**src/rtl/l2_arbiter.sv**
```systemverilog
`default_nettype none
// ============================================================================
// Module   : l2_arbiter
// Purpose  : Round-robin arbiter sharing one L2 port between L1 I- and D-cache.
// Revision : 1.0 - initial release
// ============================================================================
module l2_arbiter #(
  parameter int ADDR_WIDTH = 16,
  parameter int DATA_WIDTH = 128
) (
  input  logic                  clk,
  input  logic                  reset,
  input  logic                  i_mem_read,
  input  logic [ADDR_WIDTH-1:0] i_mem_address,
  output logic [DATA_WIDTH-1:0] i_mem_rdata,
  output logic                  i_mem_resp,
  input  logic                  d_mem_read,
  input  logic                  d_mem_write,
  input  logic [ADDR_WIDTH-1:0] d_mem_address,
  input  logic [DATA_WIDTH-1:0] d_mem_wdata,
  output logic [DATA_WIDTH-1:0] d_mem_rdata,
  output logic                  d_mem_resp,
  output logic                  l2_read,
  output logic                  l2_write,
  output logic [ADDR_WIDTH-1:0] l2_address,
  output logic [DATA_WIDTH-1:0] l2_wdata,
  input  logic [DATA_WIDTH-1:0] l2_rdata,
  input  logic                  l2_resp
);

  typedef enum logic [1:0] {
    IDLE    = 2'd0,
    SERVE_I = 2'd1,
    SERVE_D = 2'd2
  } state_t;

  state_t                r_state;
  state_t                w_state_next;
  logic                  r_last_d;
  logic                  w_last_d_next;
  logic                  r_op_write;
  logic                  w_op_write_next;
  logic [ADDR_WIDTH-1:0] r_addr;
  logic [ADDR_WIDTH-1:0] w_addr_next;
  logic [DATA_WIDTH-1:0] r_wdata;
  logic [DATA_WIDTH-1:0] w_wdata_next;

  logic w_req_i;
  logic w_req_d;

  assign w_req_i = i_mem_read;
  assign w_req_d = d_mem_read | d_mem_write;

  always_ff @(posedge clk or posedge reset) begin
    if (reset) begin
      r_state    <= IDLE;
      r_last_d   <= 1'b0;
      r_op_write <= 1'b0;
      r_addr     <= '0;
      r_wdata    <= '0;
    end else begin
      r_state    <= w_state_next;
      r_last_d   <= w_last_d_next;
      r_op_write <= w_op_write_next;
      r_addr     <= w_addr_next;
      r_wdata    <= w_wdata_next;
    end
  end

  always_comb begin
    w_state_next    = r_state;
    w_last_d_next   = r_last_d;
    w_op_write_next = r_op_write;
    w_addr_next     = r_addr;
    w_wdata_next    = r_wdata;
    case (r_state)
      IDLE: begin
        // On a tie, D wins unless it was the side granted last.
        if (w_req_d && (!w_req_i || !r_last_d)) begin
          w_state_next    = SERVE_D;
          w_last_d_next   = 1'b1;
          w_op_write_next = d_mem_write;
          w_addr_next     = d_mem_address;
          w_wdata_next    = d_mem_wdata;
        end else if (w_req_i) begin
          w_state_next    = SERVE_I;
          w_last_d_next   = 1'b0;
          w_op_write_next = 1'b0;
          w_addr_next     = i_mem_address;
        end
      end
      SERVE_I, SERVE_D: begin
        if (l2_resp) w_state_next = IDLE;
      end
      default: w_state_next = IDLE;
    endcase
  end

  // L2-side outputs depend only on registered state, never on requester inputs.
  assign l2_read     = (r_state != IDLE) && !r_op_write;
  assign l2_write    = (r_state != IDLE) &&  r_op_write;
  assign l2_address  = r_addr;
  assign l2_wdata    = r_wdata;

  assign i_mem_resp  = (r_state == SERVE_I) && l2_resp;
  assign d_mem_resp  = (r_state == SERVE_D) && l2_resp;
  assign i_mem_rdata = l2_rdata;
  assign d_mem_rdata = l2_rdata;

endmodule
`default_nettype wire

```
**config.mk**
```make
export PLATFORM = asap7
export DESIGN_NAME = l2_arbiter
export DESIGN_NICKNAME = d
export VERILOG_FILES = /design/src/rtl/l2_arbiter.sv
export SDC_FILE = /design/constraint.sdc
export NUM_CORES = 1
export LEC_CHECK = 0
export CAP_MARGIN = 20
export CORE_MARGIN = 1
export CORE_UTILIZATION = 25
export CORNER = WC
export CTS_BUF_LIST = BUFx16f_ASAP7_75t_R
export CTS_CLUSTER_SIZE = 28
export DETAILED_ROUTE_END_ITERATION = 10
export DONT_BUFFER_PORTS = 1
export PLACE_DENSITY = 0.38
export REMOVE_ABC_BUFFERS = 1
export SLEW_MARGIN = 20
export SYNTH_ARGS = -nofsm -noshare
export SYNTH_HDL_FRONTEND = slang
export SYNTH_SLANG_ARGS = --single-unit
```
**constraint.sdc**
```tcl
# times in ps, capacitances in fF
create_clock -name clk -period 820 [get_ports clk]
set_input_delay 41 -clock clk [delete_from_list [all_inputs] [get_ports clk]]
set_output_delay 41 -clock clk [all_outputs]
set_load 1 [all_outputs]
```
### Word level (Yosys, flattened, before mapping)

Cells that the tools add are included.

| storage, ports and cells | value |
|---|---|
| flip-flop bits (word level) | 148 |
| bits of input ports | 294 |
| output and inout port bits | 404 |
| word-level logic and storage cells | 35 |

| cells by class | value |
|---|---|
| equality and inequality tests | 4 |
| muxes and demuxes | 9 |
| bitwise operators | 1 |
| reduce and logical (&&, ||, !) cells | 16 |

Operators by type and width:

| cell | number |
|---|---|
| 16-bit 2-to-1 mux | 2 |
| 2-bit 2-to-1 mux | 3 |
| 2-bit AND reduction | 3 |
| 1-bit logical AND | 5 |
| 2-bit case mux with 2 select lines | 1 |
| 2-bit nonzero test | 2 |
| 1-bit zero test | 3 |
| 1-bit 2-to-1 mux | 3 |
| 3-bit != test, second input constant | 1 |
| 2-bit by 1-bit == test with 1-bit output, second input constant | 1 |
| 2-bit == test, second input constant | 1 |
| 2-bit zero test | 1 |
| 2-bit != test, second input constant | 1 |
| 2-bit OR reduction | 1 |
| 1-bit logical OR | 1 |
| 1-bit bitwise OR | 1 |

### Longest topological paths before layout

| logic depth | value |
|---|---|
| depth in word-level cells | 5 |
| mapped depth | 6 |
| mapped depth without buffers | 4 |

### Least setup slack after synthesis

No wires, ideal clock.

| path | value |
|---|---|
| path kind | reg2reg |
| start | register r_state[1] |
| end | register r_wdata[29], in the netlist l2_wdata[29] |
| setup time | 34.1 ps |
| data arrival time | 334.7 ps |
| setup slack | 451.2 ps |
| stages on the path, launching flop included | 6 |
| buffers on the path | 2 |
| period minus slack after synthesis | 368.8 ps |
| cell sequence | DFFASRHQNx1 > NAND2x2 > AO211x2 > BUFx4f > BUFx2 > OA21x2 |

| between the ends | value |
|---|---|
| longest elaborated chain between the ends | 2 |

RTL lines:

| item | line | source |
|---|---|---|
| start: declaration | 37 | `state_t r_state;` |
| start signal: assignment | 62 | `r_state <= w_state_next;` |
| 2-bit zero test | 76 | `case (r_state)` |
| 2-bit AND reduction (no line) | -- |  |
| end signal: assignment | 66 | `r_wdata <= w_wdata_next;` |
| end: declaration | 45 | `logic [DATA_WIDTH-1:0] r_wdata;` |

No other way between the ends.
A chain may end at the register's enable or synchronous reset.

### Worst setup path after layout

| path | value |
|---|---|
| start | register r_last_d |
| end | register r_wdata[121], in the netlist l2_wdata[121] |

| between the ends | value |
|---|---|
| longest elaborated chain between the ends | 4 |

RTL lines:

| item | line | source |
|---|---|---|
| start: declaration | 39 | `logic r_last_d;` |
| start signal: assignment | 63 | `r_last_d <= w_last_d_next;` |
| 1-bit zero test | 79 | `if (w_req_d && (!w_req_i \|\| !r_last_d)) begin` |
| 1-bit logical OR | 79 |  |
| 1-bit logical AND | 79 |  |
| 2-bit AND reduction (no line) | -- |  |

No other way between the ends.

==> tab_implementation.tex <==
\begin{tabular}{lr}
\hline
Metric & Value \\
\hline
\multicolumn{2}{l}{\textbf{Yosys}} \\
Largest cells by area after synthesis & DFFASRHQNx1, BUFx2, OA21x2, NAND2x1, INVx1 \\
Mapped cell area & 118 sq um \\
Cell taking the most area after synthesis & DFFASRHQNx1 \\
Count of cell types in the netlist & 20 \\
Yosys reg bits & 148 \\
Ys async rst share & 100\% \\
Part of the Yosys area used for sequential elements & 47.6\% \\
Synth Instances & 933 \\
Mean cell area of the mapped netlist & 0.126 sq um \\
Number of warnings reported in the yosys synthesis log & 1 \\
Share of the synthesized area in the top cell type & 47.6\% \\
Leading register cell type out of synthesis & DFFASRHQNx1 \\
Most frequent cell after synthesis & BUFx2 \\
Commonest cells in the netlist & BUFx2, INVx1, DFFASRHQNx1, NAND2x1, OA21x2 \\
\multicolumn{2}{l}{\textbf{Clock tree}} \\
H-Tree Level Count & 4 \\
Sink Count & 148 \\
CTS tree & built \\
Buffer levels on the longest clock path & 2 \\
CTS root buf & BUFx16f \\
Number of CTS-inserted buffers & 17 \\
Clock input transition at the sequential cells of the worst setup and hold paths & 16 ps \\
Worst-skew pair later-pin latency & 85 ps \\
Count of instances resized after the clock tree is built & 0 \\
\multicolumn{2}{l}{\textbf{Worst setup path}} \\
Maximum net fanout on the critical path & 33 \\
CP Data Required Time & 870 ps \\
Startpoint of the worst setup timing path & r\_last\_d \\
Cell depth of the worst flop-to-flop path & 5 \\
Critical path destination & l2\_wdata[121] \\
Slowest stage cell on the critical path & DFFASRHQNx1 \\
Sum of buffers and inverters on the critical path & 3 \\
Critical Path Sink Type & flip-flop \\
Reg-to-reg critical path endpoint & l2\_wdata[121] \\
Kind of critical path & flip-flop to flip-flop \\
Worst setup SP type & flip-flop \\
Cell-by-cell trace of the critical path & INVx2 -> AO211x2 -> BUFx3 -> OA21x2 -> BUFx2 \\
Critical path arrival & 638 ps \\
Reg-to-reg startpoint & r\_last\_d \\
Worst R2R Setup Slack & 232 ps \\
Count of cell instances traversed by the critical path & 5 \\
Top delay family on crit path & buffers and inverters \\
Worst path max stage delay & 163 ps \\
\multicolumn{2}{l}{\textbf{Layout}} \\
Fraction of final layout cells with drive strength greater than 1 & 43.7\% \\
Final Util & 28.6\% \\
Filler cell count in the final layout & 2269 \\
Area growth from synthesis to layout & 13.4\% \\
Final Non-Filler Cells & 1259 \\
Layout Nets & 1384 \\
Total inserted antenna cells & 0 \\
\multicolumn{2}{l}{\textbf{Power}} \\
Power density cells & 7690 nW/um\^{}2 \\
Largest vdd supply drop & 3550 uV \\
Leakage power total & 1180 nW \\
Sum of internal, switching and leakage power & 1.03 mW \\
\multicolumn{2}{l}{\textbf{Detailed routing}} \\
DRT Wirelength & 7300 microns \\
Amount of wire on M4 after detailed routing & 1990 microns \\
Total routed wire length on the M2 layer & 1210 microns \\
Antenna Nets Post-Route & 0 \\
DRC violation count after routing & 0 \\
Via density per instance & 6.80 \\
Via count of the routed design & 8564 \\
Detailed Routing Iterations Pass 1 & 4 \\
Number of DRC violations after detailed-routing iteration 0 & 117 \\
Post-DR wirelength/cell & 5.80 microns \\
M3 wire length & 1390 microns \\
\multicolumn{2}{l}{\textbf{Floorplanning}} \\
Die height & 23.7 microns \\
Die Width & 23.7 microns \\
Std-Cell Rows & 80 \\
IO Pins & 698 \\
Starting Density & 25.2\% \\
Area of the die & 562 sq um \\
Area of the core & 468 sq um \\
\multicolumn{2}{l}{\textbf{STA}} \\
Worst clock skew & 7.26 ps \\
Period Utilization, post-route & 71.7\% \\
Total of endpoints with negative setup slack in the final report & 0 \\
Unrepaired setup endpoints after global routing & false \\
Count of endpoints failing hold in the final timing report & 0 \\
Fin Hold WS & 5.76 ps \\
Worst Tran Pin Value & 230 ps \\
Maximum achievable frequency & 1700 MHz \\
Final count of pins violating max slew & 0 \\
Final Critical Period & 588 ps \\
Sum of negative setup slack & 0 ps \\
Max-Slew Margin vs Limit & 28.0\% \\
\multicolumn{2}{l}{\textbf{Hold path}} \\
Min-Delay Path Class & primary input to async pin \\
\multicolumn{2}{l}{\textbf{Global routing}} \\
GRT Residual Overflow & 0 \\
Largest net degree at the start of global routing & 58 \\
Via count of the first global-routing pass & 7329 \\
Wire length of the first global-routing pass & 8660 microns \\
Global-route usage over all layers & 15.2\% \\
\multicolumn{2}{l}{\textbf{Run status}} \\
Run status & finished clean \\
\multicolumn{2}{l}{\textbf{Placement}} \\
Sum of net half-perimeters after detailed placement & 6290 microns \\
GPL Wtd Cong & 0.627 \\
Instance count after placement with tap cells included & 954 \\
Number of port buffers & 0 \\
\multicolumn{2}{l}{\textbf{Flow run}} \\
Number of violations of the max-capacitance limit & 0 \\
\hline
\end{tabular}
## worst min path at each step
stage	start	end	depth (start not counted)
finish	reset	l2_wdata[65]	2
global route	reset	l2_wdata[65]	2
CTS	d_mem_wdata[124]	l2_wdata[124]	1
detailed placement	d_mem_wdata[60]	l2_wdata[60]	1
global placement	d_mem_wdata[60]	l2_wdata[60]	1
floorplan	d_mem_wdata[0]	l2_wdata[0]	1
## sequential cells by signal (all words and copies together), names as in the netlist
| signal | count |
|---|---|
| l2_address | 16 |
| l2_wdata | 128 |
| r_last_d | 1 |
| r_op_write | 1 |
| r_state | 2 |
## report_power, final
part	leakage [nW]	internal (mW)	total [mW]	switching (mW)
combinational	655	0.250	0.466	0.216
clock	128	0.114	0.186	0.0726
sequential	394	0.306	0.374	0.0679
total	1180	0.669	1.03	0.356
## placed cells by master, fill, tap and decap left out
cell / count
NAND2x2: 1
TIEHIx1: 148
OR2x2: 1
BUFx6f: 1
AO21x2: 1
INVx2: 5
NOR2x1: 1
INVx3: 1
DFFASRHQNx1: 148
AO211x2: 1
INVx1: 154
BUFx2: 278
BUFx3: 3
INVx4: 3
AO32x1: 1
BUFx16f: 17
BUFx5: 4
AO21x1: 18
NAND2x1: 146
OA211x2: 17
AND3x1: 2
OA21x2: 145
AND2x2: 2
OAI21x1: 1
## routing by layer
layer | share of wire (%) | vias up | global-route usage [%]
M5 | 26 | 165 | 24.7
M2 | 17 | 4156 | 13.9
M1 | - | 2730 | -
M4 | 27 | 709 | 23.0
M3 | 19 | 723 | 11.3
M6 | 6.0 | 81 | 8.14
M7 | 4.9 | - | 6.09
## what timing repair did
action,CTS,global route
setup endpoints to repair,0,0
setup buffers,0,0
hold endpoints to repair,202,103
hold buffers,198,79
## final cells by class
cell class                 instances  area (sq um)  share of cell area, %
clock buffer                      17          5.45                   4.08
timing repair buffer             286          21.1                   15.8
clock inverter                    11         0.656                  0.491
tap                              160          4.67                   3.49
sequential                       148          56.1                   42.0
tie                              148          6.47                   4.85
inverter                         152          6.71                   5.02
multi-input combinational        337          32.4                   24.2
## stage by stage
step | instance area [sq um] | setup slack [ps]
2_1_floorplan | 102 | -252
3_3_place_gp | 107 | 271
3_5_place_dp | 107 | 268
4_1_cts | 128 | 236
5_1_grt | 134 | 206
6_report | 134 | 232
## cell families (layout without fill, tap and decap cells)
kind of cell	count (synthesis)	count (layout)	synth area share (%)
other	1	148	0.0371
buffers and inverters	447	466	24.9
DFF	148	148	47.6
and+or+nand+nor	153	153	11.4
AOI/OAI and AO/OA	184	184	16.1
Power figures use the tool's default switching activity.
